<file path="src/rtl/debug_unit_cmd.sv">
// rtl/debug_unit_cmd.sv - UART debug controller: IM load, run/step, state dump; optional breakpoint via DEBUG_BREAKPOINT_EN
module debug_unit_cmd #(
  parameter int                NBITS          = 32,
  parameter int                IM_ADDR_LENGTH = 32,
  parameter int                IM_DEPTH       = 256,
  parameter int                DM_ADDR_LENGTH = 32,
  parameter int                DM_DEPTH       = 32,
  parameter int                RBITS          = 5,
  parameter int                BANK_SIZE      = 32,
  parameter logic [NBITS-1:0]  HALT_WORD      = NBITS'(32'hFFFF_FFFF),
  parameter logic [NBITS-1:0]  CMD_LOAD       = NBITS'(32'h4C),
  parameter logic [NBITS-1:0]  CMD_RUN        = NBITS'(32'h52),
  parameter logic [NBITS-1:0]  CMD_STEP       = NBITS'(32'h53),
  parameter logic [NBITS-1:0]  CMD_DUMP       = NBITS'(32'h44)
) (
  input  logic                      clk,
  input  logic                      reset,
  input  logic [NBITS-1:0]          rx_Data,
  input  logic                      rx_done,
  input  logic                      tx_done,
  input  logic                      halt_flag,
  input  logic [NBITS-1:0]          current_PC,
  input  logic [NBITS-1:0]          clock_count,
  input  logic [NBITS-1:0]          RB_Data,
  input  logic [NBITS-1:0]          DM_Data,
  output logic [IM_ADDR_LENGTH-1:0] IM_Addr,
  output logic [NBITS-1:0]          IM_Data,
  output logic                      IM_We,
  output logic [RBITS-1:0]          RB_Addr,
  output logic [DM_ADDR_LENGTH-1:0] DM_Addr,
  output logic [NBITS-1:0]          tx_Data,
  output logic                      tx_start,
  output logic                      clock_enable,
  output logic                      o_rst,
  output logic                      busy
);

  // Dump index must cover the larger of the two memory sections.
  localparam int IW = $clog2((DM_DEPTH > BANK_SIZE) ? DM_DEPTH : BANK_SIZE) + 1;
  localparam logic [IW-1:0]             DM_LAST  = IW'(DM_DEPTH - 1);
  localparam logic [IW-1:0]             RB_LAST  = IW'(BANK_SIZE - 1);
  localparam logic [IM_ADDR_LENGTH-1:0] IM_LIMIT = IM_ADDR_LENGTH'(IM_DEPTH);
`ifdef DEBUG_BREAKPOINT_EN
  localparam logic [NBITS-1:0]          CMD_BP   = NBITS'(32'h42);
`endif

  typedef enum logic [3:0] {
    S_IDLE,
    S_LOAD,
    S_LOAD_DONE,
    S_RUN,
    S_STEP_CNT,
    S_STEP,
`ifdef DEBUG_BREAKPOINT_EN
    S_BP,
`endif
    S_SETUP,
    S_DM_WAIT,
    S_SEND,
    S_TX_WAIT
  } state_t;

  typedef enum logic [1:0] {SEC_PC, SEC_DM, SEC_RB, SEC_CC} sec_t;

  state_t                    state_q, state_d;
  sec_t                      sec_q, sec_d;
  logic [IW-1:0]             idx_q, idx_d;
  logic [IM_ADDR_LENGTH-1:0] load_idx_q, load_idx_d;
  logic [NBITS-1:0]          step_cnt_q, step_cnt_d;
  logic [IM_ADDR_LENGTH-1:0] im_addr_q, im_addr_d;
  logic [NBITS-1:0]          im_data_q, im_data_d;
  logic                      im_we_q, im_we_d;
  logic [RBITS-1:0]          rb_addr_q, rb_addr_d;
  logic [DM_ADDR_LENGTH-1:0] dm_addr_q, dm_addr_d;
  logic [NBITS-1:0]          tx_data_q, tx_data_d;
  logic                      tx_start_q, tx_start_d;
  logic                      ce_q, ce_d;
  logic                      o_rst_q, o_rst_d;
  logic                      busy_q, busy_d;
  logic                      stop_req;
`ifdef DEBUG_BREAKPOINT_EN
  logic [NBITS-1:0]          bp_q, bp_d;
`endif

  // Stop condition for RUN/STEP: CPU halt, or an enabled breakpoint PC match.
  always_comb begin
    stop_req = halt_flag;
`ifdef DEBUG_BREAKPOINT_EN
    if (bp_q[0] && (current_PC == {bp_q[NBITS-1:1], 1'b0})) begin
      stop_req = 1'b1;
    end
`endif
  end

  // Command decode, load/run/step control and the per-word dump sequencer.
  always_comb begin
    state_d    = state_q;
    sec_d      = sec_q;
    idx_d      = idx_q;
    load_idx_d = load_idx_q;
    step_cnt_d = step_cnt_q;
    im_addr_d  = im_addr_q;
    im_data_d  = im_data_q;
    im_we_d    = 1'b0;
    rb_addr_d  = rb_addr_q;
    dm_addr_d  = dm_addr_q;
    tx_data_d  = tx_data_q;
    tx_start_d = 1'b0;
    ce_d       = ce_q;
    o_rst_d    = o_rst_q;
`ifdef DEBUG_BREAKPOINT_EN
    bp_d       = bp_q;
`endif

    case (state_q)
      S_IDLE: begin
        ce_d = 1'b0;
        if (rx_done) begin
          if (rx_Data == CMD_LOAD) begin
            state_d    = S_LOAD;
            o_rst_d    = 1'b1;
            im_addr_d  = '0;
            load_idx_d = '0;
          end else if (rx_Data == CMD_RUN) begin
            state_d = S_RUN;
          end else if (rx_Data == CMD_STEP) begin
            state_d = S_STEP_CNT;
          end else if (rx_Data == CMD_DUMP) begin
            state_d = S_SETUP;
            sec_d   = SEC_PC;
            idx_d   = '0;
`ifdef DEBUG_BREAKPOINT_EN
          end else if (rx_Data == CMD_BP) begin
            state_d = S_BP;
`endif
          end
        end
      end
`ifdef DEBUG_BREAKPOINT_EN
      S_BP: begin
        if (rx_done) begin
          bp_d    = rx_Data;
          state_d = S_IDLE;
        end
      end
`endif
      // IM_Addr is registered alongside IM_We so it holds the write address
      // during the pulse; load_idx tracks the next slot and saturates.
      S_LOAD: begin
        if (rx_done) begin
          im_data_d = rx_Data;
          if (load_idx_q < IM_LIMIT) begin
            im_we_d    = 1'b1;
            im_addr_d  = load_idx_q;
            load_idx_d = load_idx_q + 1'b1;
          end
          if (rx_Data == HALT_WORD) begin
            state_d = S_LOAD_DONE;
          end
        end
      end
      S_LOAD_DONE: begin
        o_rst_d = 1'b0;
        state_d = S_IDLE;
      end
      S_RUN: begin
        ce_d = ~stop_req;
        if (stop_req) begin
          state_d = S_SETUP;
          sec_d   = SEC_PC;
          idx_d   = '0;
        end
      end
      S_STEP_CNT: begin
        if (rx_done) begin
          if (rx_Data == '0) begin
            state_d = S_SETUP;
            sec_d   = SEC_PC;
            idx_d   = '0;
          end else begin
            state_d    = S_STEP;
            step_cnt_d = rx_Data;
          end
        end
      end
      // The counter is consumed one per enable request, so exactly N enabled cycles follow.
      S_STEP: begin
        if (stop_req || (step_cnt_q == '0)) begin
          ce_d    = 1'b0;
          state_d = S_SETUP;
          sec_d   = SEC_PC;
          idx_d   = '0;
        end else begin
          ce_d       = 1'b1;
          step_cnt_d = step_cnt_q - 1'b1;
        end
      end
      S_SETUP: begin
        case (sec_q)
          SEC_DM: begin
            dm_addr_d = DM_ADDR_LENGTH'(idx_q);
            state_d   = S_DM_WAIT;
          end
          SEC_RB: begin
            rb_addr_d = RBITS'(idx_q);
            state_d   = S_SEND;
          end
          default: state_d = S_SEND;
        endcase
      end
      // Registered DM read: data for the new address appears one cycle later.
      S_DM_WAIT: begin
        state_d = S_SEND;
      end
      S_SEND: begin
        case (sec_q)
          SEC_PC:  tx_data_d = current_PC;
          SEC_DM:  tx_data_d = DM_Data;
          SEC_RB:  tx_data_d = RB_Data;
          default: tx_data_d = clock_count;
        endcase
        tx_start_d = 1'b1;
        state_d    = S_TX_WAIT;
      end
      S_TX_WAIT: begin
        if (tx_done) begin
          state_d = S_SETUP;
          case (sec_q)
            SEC_PC: begin
              sec_d = SEC_DM;
              idx_d = '0;
            end
            SEC_DM: begin
              if (idx_q == DM_LAST) begin
                sec_d = SEC_RB;
                idx_d = '0;
              end else begin
                idx_d = idx_q + 1'b1;
              end
            end
            SEC_RB: begin
              if (idx_q == RB_LAST) begin
                sec_d = SEC_CC;
                idx_d = '0;
              end else begin
                idx_d = idx_q + 1'b1;
              end
            end
            default: begin
              state_d   = S_IDLE;
              dm_addr_d = '0;
              rb_addr_d = '0;
            end
          endcase
        end
      end
      default: state_d = S_IDLE;
    endcase

    busy_d = (state_d != S_IDLE);
  end

  // State and registered outputs; reset holds the CPU in reset.
  always_ff @(posedge clk or negedge reset) begin
    if (!reset) begin
      state_q    <= S_IDLE;
      sec_q      <= SEC_PC;
      idx_q      <= '0;
      load_idx_q <= '0;
      step_cnt_q <= '0;
      im_addr_q  <= '0;
      im_data_q  <= '0;
      im_we_q    <= 1'b0;
      rb_addr_q  <= '0;
      dm_addr_q  <= '0;
      tx_data_q  <= '0;
      tx_start_q <= 1'b0;
      ce_q       <= 1'b0;
      o_rst_q    <= 1'b1;
      busy_q     <= 1'b0;
`ifdef DEBUG_BREAKPOINT_EN
      bp_q       <= '0;
`endif
    end else begin
      state_q    <= state_d;
      sec_q      <= sec_d;
      idx_q      <= idx_d;
      load_idx_q <= load_idx_d;
      step_cnt_q <= step_cnt_d;
      im_addr_q  <= im_addr_d;
      im_data_q  <= im_data_d;
      im_we_q    <= im_we_d;
      rb_addr_q  <= rb_addr_d;
      dm_addr_q  <= dm_addr_d;
      tx_data_q  <= tx_data_d;
      tx_start_q <= tx_start_d;
      ce_q       <= ce_d;
      o_rst_q    <= o_rst_d;
      busy_q     <= busy_d;
`ifdef DEBUG_BREAKPOINT_EN
      bp_q       <= bp_d;
`endif
    end
  end

  assign IM_Addr      = im_addr_q;
  assign IM_Data      = im_data_q;
  assign IM_We        = im_we_q;
  assign RB_Addr      = rb_addr_q;
  assign DM_Addr      = dm_addr_q;
  assign tx_Data      = tx_data_q;
  assign tx_start     = tx_start_q;
  assign clock_enable = ce_q;
  assign o_rst        = o_rst_q;
  assign busy         = busy_q;

endmodule

</file>
<file path="config.mk">
export PLATFORM = ihp-sg13g2
export DESIGN_NAME = debug_unit_cmd
export DESIGN_NICKNAME = d
export VERILOG_FILES = /design/src/rtl/debug_unit_cmd.sv
export SDC_FILE = /design/constraint.sdc
export NUM_CORES = 1
export LEC_CHECK = 0
export BUFFER_PORTS_ARGS = -buffer_cell sg13g2_buf_2
export CAP_MARGIN = 0
export CELL_PAD_IN_SITES_DETAIL_PLACEMENT = 2
export CELL_PAD_IN_SITES_GLOBAL_PLACEMENT = 2
export CORE_MARGIN = 30
export CORE_UTILIZATION = 35
export CTS_CLUSTER_DIAMETER = 120
export DETAILED_ROUTE_END_ITERATION = 8
export PLACE_DENSITY = 0.81
export SETUP_SLACK_MARGIN = 0.4
export SLEW_MARGIN = 20
export SYNTH_ARGS = -nofsm -noshare
export SYNTH_HDL_FRONTEND = slang
export SYNTH_SLANG_ARGS = --single-unit
</file>
<file path="constraint.sdc">
create_clock -name clk -period 3.9 [get_ports clk]
set_input_delay 0.39 -clock clk [delete_from_list [all_inputs] [get_ports clk]]
set_output_delay 0.39 -clock clk [all_outputs]
set_load 0.02 [all_outputs]
</file>
<file path="ihp-sg13g2_excerpts/config.mk">
# Excerpt of ihp-sg13g2/config.mk
# The design's config.mk overrides what is set with ?=.
export DONT_USE_CELLS += \
sg13g2_lgcp_1 \
sg13g2_sighold \
sg13g2_slgcp_1 \
sg13g2_dfrbp_2
export IO_PLACER_V ?= Metal2
export IO_PLACER_H ?= Metal3
export MIN_ROUTING_LAYER    ?= Metal2
export MAX_ROUTING_LAYER    ?= Metal5
</file>
<file path="ihp-sg13g2_excerpts/tech.lef">
# Excerpt of ihp-sg13g2/lef/sg13g2_tech.lef
LAYER Metal1
  TYPE ROUTING ;
  DIRECTION HORIZONTAL ;
  PITCH 0.42 ;
  WIDTH 0.16 ;
END Metal1
LAYER Metal2
  TYPE ROUTING ;
  DIRECTION VERTICAL ;
  PITCH 0.48 ;
  WIDTH 0.20 ;
END Metal2
LAYER Metal3
  TYPE ROUTING ;
  DIRECTION HORIZONTAL ;
  PITCH 0.42 ;
  WIDTH 0.20 ;
END Metal3
LAYER Metal4
  TYPE ROUTING ;
  DIRECTION VERTICAL ;
  PITCH 0.48 ;
  WIDTH 0.20 ;
END Metal4
LAYER Metal5
  TYPE ROUTING ;
  DIRECTION HORIZONTAL ;
  PITCH 0.42 ;
  WIDTH 0.20 ;
END Metal5
# Excerpt of ihp-sg13g2/lef/sg13g2_stdcell.lef
SITE CoreSite
  CLASS CORE ;
  SIZE 0.48 BY 3.78 ;
END CoreSite
</file>
<file path="ihp-sg13g2_excerpts/setRC.tcl">
# Excerpt of ihp-sg13g2/setRC.tcl
# kohm/um and pF/um, for estimates until the routed wires are extracted.
set_layer_rc -layer Metal2 -resistance 2.53519E-03 -capacitance 1.69121E-04
set_layer_rc -layer Metal3 -resistance 1.54329E-03 -capacitance 1.82832E-04
set_layer_rc -layer Metal4 -resistance 6.31424E-04 -capacitance 1.66454E-04
set_layer_rc -layer Metal5 -resistance 6.84051E-04 -capacitance 8.57431E-05
set_wire_rc -signal -resistance 2.07259E-03 -capacitance 1.73072E-04
set_wire_rc -clock -resistance 2.48603E-03 -capacitance 1.44812E-04
</file>
<file path="ihp-sg13g2_excerpts/cells.lib">
/* Excerpt of the cell library that the flow read, with its values unchanged. Cells: for some kinds
   of gate, the type with the most total area after synthesis of run 1. Some cells of the worst
   setup path after synthesis of run 1 are included. Delay tables are given for some arcs of that
   path, cut to the rows and columns near its slews and loads. Of an arc's conditions, only those
   that set its delay on the path are kept. Other cells, attributes and tables are omitted. */
/* ihp-sg13g2/lib/sg13g2_stdcell_typ_1p20V_25C.lib */
library (sg13g2_stdcell_typ_1p20V_25C) {
  delay_model : table_lookup;
  capacitive_load_unit (1,pf);
  leakage_power_unit : "1pW";
  time_unit : "1ns";
  voltage_unit : "1V";
  nom_temperature : 25;
  nom_voltage : 1.2;
  operating_conditions (sg13g2_stdcell_typ_1p20V_25C) {
    process : 1;
    temperature : 25;
    voltage : 1.2;
  }
  lu_table_template (TIMING_DELAY_7x7ds1) {
    variable_1 : input_net_transition;
    variable_2 : total_output_net_capacitance;
  }
  cell (sg13g2_a22oi_1) {
    area : 10.8486;
    pin (Y) {
      direction : "output";
      function : "!((A1*A2)+(B1*B2))";
      max_capacitance : 0.3;
      timing () {
        related_pin : "B1";
        timing_sense : negative_unate;
        timing_type : combinational;
        when : "(A1 * !A2)";
        cell_rise (TIMING_DELAY_7x7ds1) {
          index_1 ("0.0186, 0.0966");
          index_2 ("0.001, 0.0234, 0.039");
          values ( \
            "0.0570122, 0.189285, 0.279486", \
            "0.0875936, 0.225227, 0.315707" \
          );
        }
      }
    }
    pin (A1) {
      direction : "input";
      capacitance : 0.00310361;
    }
    pin (A2) {
      direction : "input";
      capacitance : 0.00309569;
    }
    pin (B1) {
      direction : "input";
      capacitance : 0.00303787;
    }
    pin (B2) {
      direction : "input";
      capacitance : 0.00301539;
    }
  }
  cell (sg13g2_dfrbpq_1) {
    area : 48.9888;
    cell_leakage_power : 510.516;
    pin (Q) {
      direction : "output";
      function : "IQ";
      max_capacitance : 0.3;
    }
    pin (CLK) {
      direction : "input";
      capacitance : 0.00276968;
    }
    pin (D) {
      direction : "input";
      capacitance : 0.00141962;
    }
    pin (RESET_B) {
      direction : "input";
      capacitance : 0.00508666;
    }
    ff (IQ,IQN) {
      clear : "RESET_B'";
      clocked_on : "CLK";
      next_state : "D";
    }
  }
  cell (sg13g2_mux2_1) {
    area : 18.144;
    cell_leakage_power : 246.339;
    pin (X) {
      direction : "output";
      function : "(!S*A0)+(S*A1)";
      max_capacitance : 0.3;
      timing () {
        related_pin : "S";
        timing_sense : negative_unate;
        timing_type : combinational;
        when : "(A0 * !A1)";
        cell_fall (TIMING_DELAY_7x7ds1) {
          index_1 ("0.0186, 0.0966");
          index_2 ("0.001, 0.0234");
          values ( \
            "0.138607, 0.204684", \
            "0.171992, 0.237997" \
          );
        }
      }
    }
    pin (A0) {
      direction : "input";
      capacitance : 0.00278055;
    }
    pin (A1) {
      direction : "input";
      capacitance : 0.00288461;
    }
    pin (S) {
      direction : "input";
      capacitance : 0.00505031;
    }
  }
  cell (sg13g2_nor2b_2) {
    area : 12.7008;
    pin (Y) {
      direction : "output";
      function : "!(A+!B_N)";
      max_capacitance : 0.6;
      timing () {
        related_pin : "B_N";
        timing_sense : positive_unate;
        timing_type : combinational;
        cell_rise (TIMING_DELAY_7x7ds1) {
          index_1 ("0.0966, 0.174, 0.3294");
          index_2 ("0.001, 0.0468");
          values ( \
            "0.116584, 0.252127", \
            "0.14183, 0.278166", \
            "0.178896, 0.316831" \
          );
        }
      }
    }
    pin (A) {
      direction : "input";
      capacitance : 0.00567165;
    }
    pin (B_N) {
      direction : "input";
      capacitance : 0.00268047;
    }
  }
  cell (sg13g2_o21ai_1) {
    area : 9.072;
    cell_leakage_power : 126.64;
    pin (Y) {
      direction : "output";
      function : "!((A1+A2)*B1)";
      max_capacitance : 0.3;
    }
    pin (A1) {
      direction : "input";
      capacitance : 0.00337155;
    }
    pin (A2) {
      direction : "input";
      capacitance : 0.0033406;
    }
    pin (B1) {
      direction : "input";
      capacitance : 0.00320963;
    }
  }
  cell (sg13g2_or4_1) {
    area : 14.5152;
    pin (X) {
      direction : "output";
      function : "(A+B+C+D)";
      max_capacitance : 0.3;
      timing () {
        related_pin : "A";
        timing_sense : positive_unate;
        timing_type : combinational;
        cell_fall (TIMING_DELAY_7x7ds1) {
          index_1 ("0.0186, 0.0966, 0.174");
          index_2 ("0.001, 0.0234, 0.039");
          values ( \
            "0.186325, 0.273292, 0.314355", \
            "0.21251, 0.299456, 0.341238", \
            "0.231399, 0.318971, 0.360401" \
          );
        }
      }
    }
    pin (A) {
      direction : "input";
      capacitance : 0.00258785;
    }
    pin (B) {
      direction : "input";
      capacitance : 0.00249715;
    }
    pin (C) {
      direction : "input";
      capacitance : 0.00246439;
    }
    pin (D) {
      direction : "input";
      capacitance : 0.00238229;
    }
  }
}
</file>
[Use of the excerpt's cells after synthesis of run 1]
Instances and area
  dfrbpq_1: number 188, area of all instances 9209.9 um2
  mux2_1: number 79, area of all instances 1433.4 um2
  o21ai_1: number 76, area of all instances 689.5 um2
  a22oi_1: number 31, area of all instances 336.3 um2
  or4_1: number 5, area of all instances 72.6 um2
  nor2b_2: number 1, area of all instances 12.7 um2
  other types (30): number 531, area of all instances 5860.5 um2
  total: number 911, area of all instances 17614.8 um2

[Cell delays on the worst setup path before layout of run 1]
Ideal clock, no wire load.
Start of the path
  kind: input to register
  arrival at the input port: 0.3900 ns
Arc by arc
  buf_8: pins A -> X, transitions fall -> fall, input transition 0.0000 ns, load capacitance 0.0175 pF, arc delay 0.0600 ns, output arrival 0.4500 ns
  or4_1: pins A -> X, transitions fall -> fall, input transition 0.0216 ns, load capacitance 0.0113 pF, arc delay 0.2275 ns, output arrival 0.6774 ns
  nor4_2: pins D -> Y, transitions fall -> rise, input transition 0.0687 ns, load capacitance 0.0145 pF, arc delay 0.1601 ns, output arrival 0.8375 ns
  nand4_1: pins C -> Y, transitions rise -> fall, input transition 0.1847 ns, load capacitance 0.0029 pF, arc delay 0.1409 ns, output arrival 0.9784 ns
  a22oi_1: pins B1 -> Y, transitions fall -> rise, input transition 0.0843 ns, load capacitance 0.0137 pF, arc delay 0.1604 ns, output arrival 1.1388 ns
  nor2b_2: pins B_N -> Y, transitions rise -> rise, input transition 0.1574 ns, load capacitance 0.0112 pF, arc delay 0.1666 ns, output arrival 1.3054 ns
  mux2_1: pins S -> X, transitions rise -> fall, input transition 0.0664 ns, load capacitance 0.0014 pF, arc delay 0.1603 ns, output arrival 1.4657 ns
At the end point
  arrival: 1.4657 ns
  required time: 3.7780 ns
  path slack: 2.3123 ns

==> results.cfg, run 1 <==
[run_status]
outcome = finished with violations
violations = max-fanout violations

[timing]
fin_crit_sh_pct = 61.3
rsz0062_at_grt = false
finalCriticalPeriod_ns = 2.39
fmax_ghz = 0.418
finalClockSkew_ns = 0.0192
slew_violations = 0
finalHoldViolCount = 0
finalSetupTns_ns = 0
tightest_slew_ns = 0.449
drv_fanout = 1
layout_setup_ws_ns = 1.51
relSlewSlack_pct = 82.1
setup_violations = 0

[routing]
num_vias = 8016
drtIter0Drc = 322
vias_per_cell = 6.37
wirelength_um = 51500
detail-route-antenna-nets = 0
wire_per_inst_um = 40.9
drt_pass1_iterations = 4
drcViolationCount = 0

[placement]
place.gp.congestion = 0.636
dpl_cell_area_um2 = 20000
dp_slack_ns = 1.40
dp_hpwl_um = 41300
io_buffers = 276

[global_routing]
grt_pass1_vias = 8922
grt_pass1_wl_um = 74100
antenna_found_initial = 0
gr-total-overflow = 0
grt_use_total_pct = 8.14
grt_max_degree = 17

[synth]
netlist_instances = 911
syn_area_per_cell_um2 = 19.3
yosysSeqAreaShare_pct = 52.3
ys_warn_count = 1
synth_area_leaders = dfrbpq_1, mux2_1, mux4_1
ys_seq_elements = 188
synth_top_cell_by_area = dfrbpq_1
synth-main-ff-cell = dfrbpq_1
syn_area_um2 = 17600
synth_cell_type_count = 36
synth.top_cell.area_share_pct = 52.3

[floorplanning]
core_um2 = 49900
die_w_um = 284
die_h_um = 284
dieArea_um2 = 80900
pin_count = 303
initial_core_util_pct = 35.3
taps = 0
rows = 59

[setup_path]
startpoint_type = flip-flop
worst-setup-path-type = reg -> reg
worstPathArrival_ns = 2.64
worst_path_largest_cell_delay_ns = 0.38
cp_cell_sequence = nor4_1 -> nand3_1 -> or4_1 -> a22oi_1 -> buf_1 -> buf_1 -> buf_1 -> a21o_1 -> a21o_1
end_kind = flip-flop
worstPathMaxFanout = 8
critPathRequiredTime_ns = 4.15
worst_path_max_delay_cell = nand3_1
worstReg2RegEnd = step_cnt_q[23]$_DFFE_PN0P_
reg2reg_slack_ns = 1.51
regToRegStartpoint = step_cnt_q[14]$_DFFE_PN0P_
rr_worst_depth = 9
crit_path_frequent_cell = buf_1

[cells_and_area]
final_common_cell = buf_2
area_delta_synth_final_pct = 22.3
utilization_pct = 43.2
layout-drive-gt1-share_pct = 27.1
mostFrequentLayoutCells = buf_2, dfrbpq_1, buf_1
fillers = 3187
nets = 1422
antenna_cells = 0
final_area_um2 = 21500

[power_and_ir_drop]
power.density_nw_per_um2 = 215
leakage_nw = 1880
vdd_drop_max_mv = 8.53

[cts]
numCtsBuffers = 49
clockRootBuffer = buf_8
cts.repair.resized = 0
insertion_delay_ns = 0.38
clk_pin_slew_ns = 0.03
htree_levels = 5
cts_buffer_depth = 3
cts.sinks = 188
cts_tree = built
post-cts-setup-buffers = 0
ctsHoldBuffers = 0

[run]
maxCapViolCount = 0

[worst_hold_path]
hp-class = in -> async
worst max path at each step:
stage                                from                          to  slack [ns]  depth (start not counted)
2_1_floorplan                  rx_Data[5]        idx_q[0]$_DFFE_PN0P_        2.31                          7
3_3_place_gp                   rx_Data[5]     IM_Addr[17]$_DFFE_PN0P_        1.54                         11
3_5_place_dp                   rx_Data[5]     IM_Addr[23]$_DFFE_PN0P_        1.40                         11
4_1_cts        step_cnt_q[14]$_DFFE_PN0P_  step_cnt_q[23]$_DFFE_PN0P_        1.51                          9
5_1_grt         step_cnt_q[8]$_DFFE_PN0P_  step_cnt_q[23]$_DFFE_PN0P_        1.34                          9
6_report       step_cnt_q[14]$_DFFE_PN0P_  step_cnt_q[23]$_DFFE_PN0P_        1.51                          9
flip-flops by register name, indices dropped and copies added (netlist names):
| register | flops |
|---|---|
| IM_We | 1 |
| IM_Data | 32 |
| busy | 1 |
| state_q | 4 |
| sec_q | 2 |
| idx_q | 6 |
| tx_start | 1 |
| load_idx_q | 32 |
| IM_Addr | 32 |
| step_cnt_q | 32 |
| DM_Addr | 6 |
| RB_Addr | 5 |
| o_rst | 1 |
| tx_Data | 32 |
| clock_enable | 1 |
logic make-up after synthesis:
logic type,synth area share [%]
mux,15.1
other cells,0.0412
simple gates,17.0
compound gates,8.83
buf+inv,6.78
flops,52.3
synthesized netlist by cell type (2+ instances only):
| master | n |
|---|---|
| a21o_1 | 7 |
| a21oi_1 | 39 |
| a221oi_1 | 5 |
| a22oi_1 | 31 |
| and2_1 | 68 |
| and3_1 | 6 |
| and4_1 | 5 |
| buf_1 | 66 |
| buf_2 | 15 |
| buf_4 | 5 |
| buf_8 | 11 |
| dfrbpq_1 | 188 |
| inv_1 | 44 |
| mux2_1 | 79 |
| mux4_1 | 32 |
| nand2_1 | 19 |
| nand2b_1 | 15 |
| nand3_1 | 22 |
| nand3b_1 | 7 |
| nand4_1 | 32 |
| nor2_1 | 49 |
| nor2_2 | 4 |
| nor2b_1 | 17 |
| nor3_1 | 22 |
| nor3_2 | 2 |
| nor4_1 | 18 |
| nor4_2 | 6 |
| o21ai_1 | 76 |
| or2_1 | 8 |
| or3_1 | 3 |
| or4_1 | 5 |
metal layers:
layer / vias up / track usage [%] / wire [µm]
Metal1: 4092 / - / -
Metal2: 3854 / 17.9 / 24700
Metal3: 67 / 14.9 / 26400
Metal4: 3 / 0 / 325
Metal5: - / 0 / 20
area by class of cell:
class / instances / area [µm²] / area share, %
flip-flops and latches: 188 / 9210 / 42.8
repair buffers: 367 / 3160 / 14.7
multi-input cells: 580 / 7200 / 33.4
clock inverters: 4 / 21.8 / 0.101
tie cells: 26 / 189 / 0.876
inverters: 45 / 247 / 1.15
clock buffers: 49 / 1500 / 6.98
report_power, final:
part / switching, W / internal, W / total [W]
clock: 0.000621 / 0.00122 / 0.00184
sequential: 0.00000585 / 0.00260 / 0.00260
combinational: 0.000102 / 0.0000821 / 0.000184
stage by stage:
step,cells,hold slack [ns],power (W)
floorplan,936,0.262,0.00269
global placement,1206,0.265,0.00280
detailed placement,1206,0.266,0.00281
CTS,1259,0.217,0.00465
global route,1259,0.194,0.00475
finish,1259,0.238,0.00463
worst max-delay path, delay by kind of cell, from the launching register on:
kind | cells | cell delay (ns)
AND/OR/NAND/NOR | 3 | 0.96
AO/OA/AOI/OAI | 3 | 0.45
flip-flops | 1 | 0.21
buffers and inverters | 3 | 0.65
Power figures use the tool's default switching activity.
==> run 2: changes to the inputs <==
clock period = 2.28 ns   (was 3.9 ns; I/O delays follow)
==> results.cfg, run 2 (synthesized netlist as in run 1, its figures left out) <==
[routing]
drtIter0Drc = 355
wirelength_um = 51600
wire_per_inst_um = 40.2
detail-route-antenna-nets = 0
drt_pass1_iterations = 4
num_vias = 8197
vias_per_cell = 6.38
drcViolationCount = 0

[cts]
clockRootBuffer = buf_8
cts.sinks = 188
cts_buffer_depth = 3
clk_pin_slew_ns = 0.03
numCtsBuffers = 49
htree_levels = 5
ctsHoldBuffers = 0
insertion_delay_ns = 0.38
cts_tree = built

[power_and_ir_drop]
leakage_nw = 1870
vdd_drop_max_mv = 10.9
power.density_nw_per_um2 = 363

[floorplanning]
pin_count = 303
dieArea_um2 = 80900
die_w_um = 284
taps = 0
die_h_um = 284
core_um2 = 49900
rows = 59
initial_core_util_pct = 35.3

[worst_hold_path]
hp-class = in -> reg

[setup_path]
crit_family = simple AND/OR/NAND/NOR gates
worst_path_largest_cell_delay_ns = 0.27
cp_cell_sequence = nor4_2 -> nand3_1 -> or4_1 -> a22oi_1 -> buf_1 -> buf_1 -> a22oi_1 -> o21ai_1
end_kind = flip-flop
worst-path-buf-inv = 2
startpoint_type = flip-flop
critPathRequiredTime_ns = 2.53
worstPathArrival_ns = 2.02
worst-setup-path-type = reg -> reg
worst_path_max_delay_cell = or4_1
worstPathMaxFanout = 8

[global_routing]
grt_pass1_wl_um = 73800
metal2_usage_pct = 17.9
grt_use_total_pct = 8.10
use_metal4_pct = 0
grt_busiest_layer = Metal2
grt_max_degree = 17
use_metal3_pct = 14.7
grt_pass1_vias = 8900
gr-total-overflow = 0
antenna_found_initial = 0

[cells_and_area]
mostFrequentLayoutCells = buf_2, dfrbpq_1, buf_1
nets = 1448
final_area_um2 = 21800
antenna_cells = 0
layout-drive-gt1-share_pct = 28.0
area_delta_synth_final_pct = 23.8
final_common_cell = buf_2

[timing]
fmax_ghz = 0.563
finalSetupTns_ns = 0
finalHoldViolCount = 0
relSlewSlack_pct = 82.4
drv_fanout = 1
fin_crit_sh_pct = 77.9
finalCriticalPeriod_ns = 1.78
setup_violations = 0
finalClockSkew_ns = 0.00892
tightest_slew_ns = 0.441
rsz0062_at_grt = false
slew_violations = 0

[placement]
dp_hpwl_um = 41900
dpl_cell_area_um2 = 20100
place.gp.congestion = 0.637
io_buffers = 276

[run_status]
outcome = finished with violations
violations = max-fanout violations

[run]
maxCapViolCount = 0
==> run 2: cell types whose count changed in the layout (fill, tap and decap cells not counted), sizes merged <==
cell  delta
buf     +26
==> run 2: where the power goes <==
part / total, W / internal, W / switching [W]
clock network: 0.00314 / 0.00209 / 0.00105
logic: 0.000317 / 0.000141 / 0.000176
registers: 0.00445 / 0.00444 / 0.00000924
total: 0.00791 / 0.00667 / 0.00123
==> run 2: worst reg2reg max path: cells and delay by family, from the launching register on <==
family          cells  stage delay (ns)
compound gates      3             0.35
flops               1             0.21
buf+inv             2             0.42
simple gates        3             0.66
==> run 2: final cells by class <==
cell class / instances / area, µm²
clock buffer: 49 / 1500
tie: 26 / 189
multi-input combinational: 580 / 7260
inverter: 45 / 247
sequential: 188 / 9210
timing repair buffer: 393 / 3390
fill: 3168 / 28100
clock inverter: 4 / 21.8
==> run 2: routing by layer <==
metal   wire length [µm]  share of wire [%]  up-vias
Metal1                 -                  -     4140
Metal2             24700                 48     3975
Metal3             26500                 51       82
Metal4               430               0.83        0
Metal5                 0                  0        -
==> run 2: through the flow <==
stage	setup WS (ns)	power [W]	util, %	std cells	hold WS, ns
after floorplan	0.854	0.00460	-	936	0.262
after global placement	0.384	0.00480	40.3	1216	0.265
after detailed placement	0.324	0.00480	40.3	1216	0.269
after CTS	0.437	0.00795	43.4	1271	0.0582
after global routing	0.367	0.00813	43.7	1285	0.0505
final	0.505	0.00791	43.7	1285	0.0753
==> run 2: final timing paths <==
kind | start | cells after the start | endpoint | slack, ns
setup / recovery | step_cnt_q[9]$_DFFE_PN0P_ | 8 | step_cnt_q[19]$_DFFE_PN0P_ | 0.50
hold / removal | rx_Data[8] | 2 | IM_Data[8]$_DFFE_PN0P_ | 0.08
setup reg to reg | step_cnt_q[9]$_DFFE_PN0P_ | 8 | step_cnt_q[19]$_DFFE_PN0P_ | 0.50
hold reg to reg | IM_Addr[18]$_DFFE_PN0P_ | 1 | IM_Addr[18]$_DFFE_PN0P_ | 0.27
max in group asynchronous | reset | 4 | tx_Data[1]$_DFFE_PN0P_ | 1.45
min in group asynchronous | reset | 2 | IM_Data[16]$_DFFE_PN0P_ | 0.30
==> run 2: repair_timing <==
action / 4_1_cts / 5_1_grt
hold endpoints to repair: 0 / 0
gates resized for setup: 3 / 6
endpoints found under the setup margin: 18 / 39
pin swaps: 1 / 5
setup buffers: 2 / 14
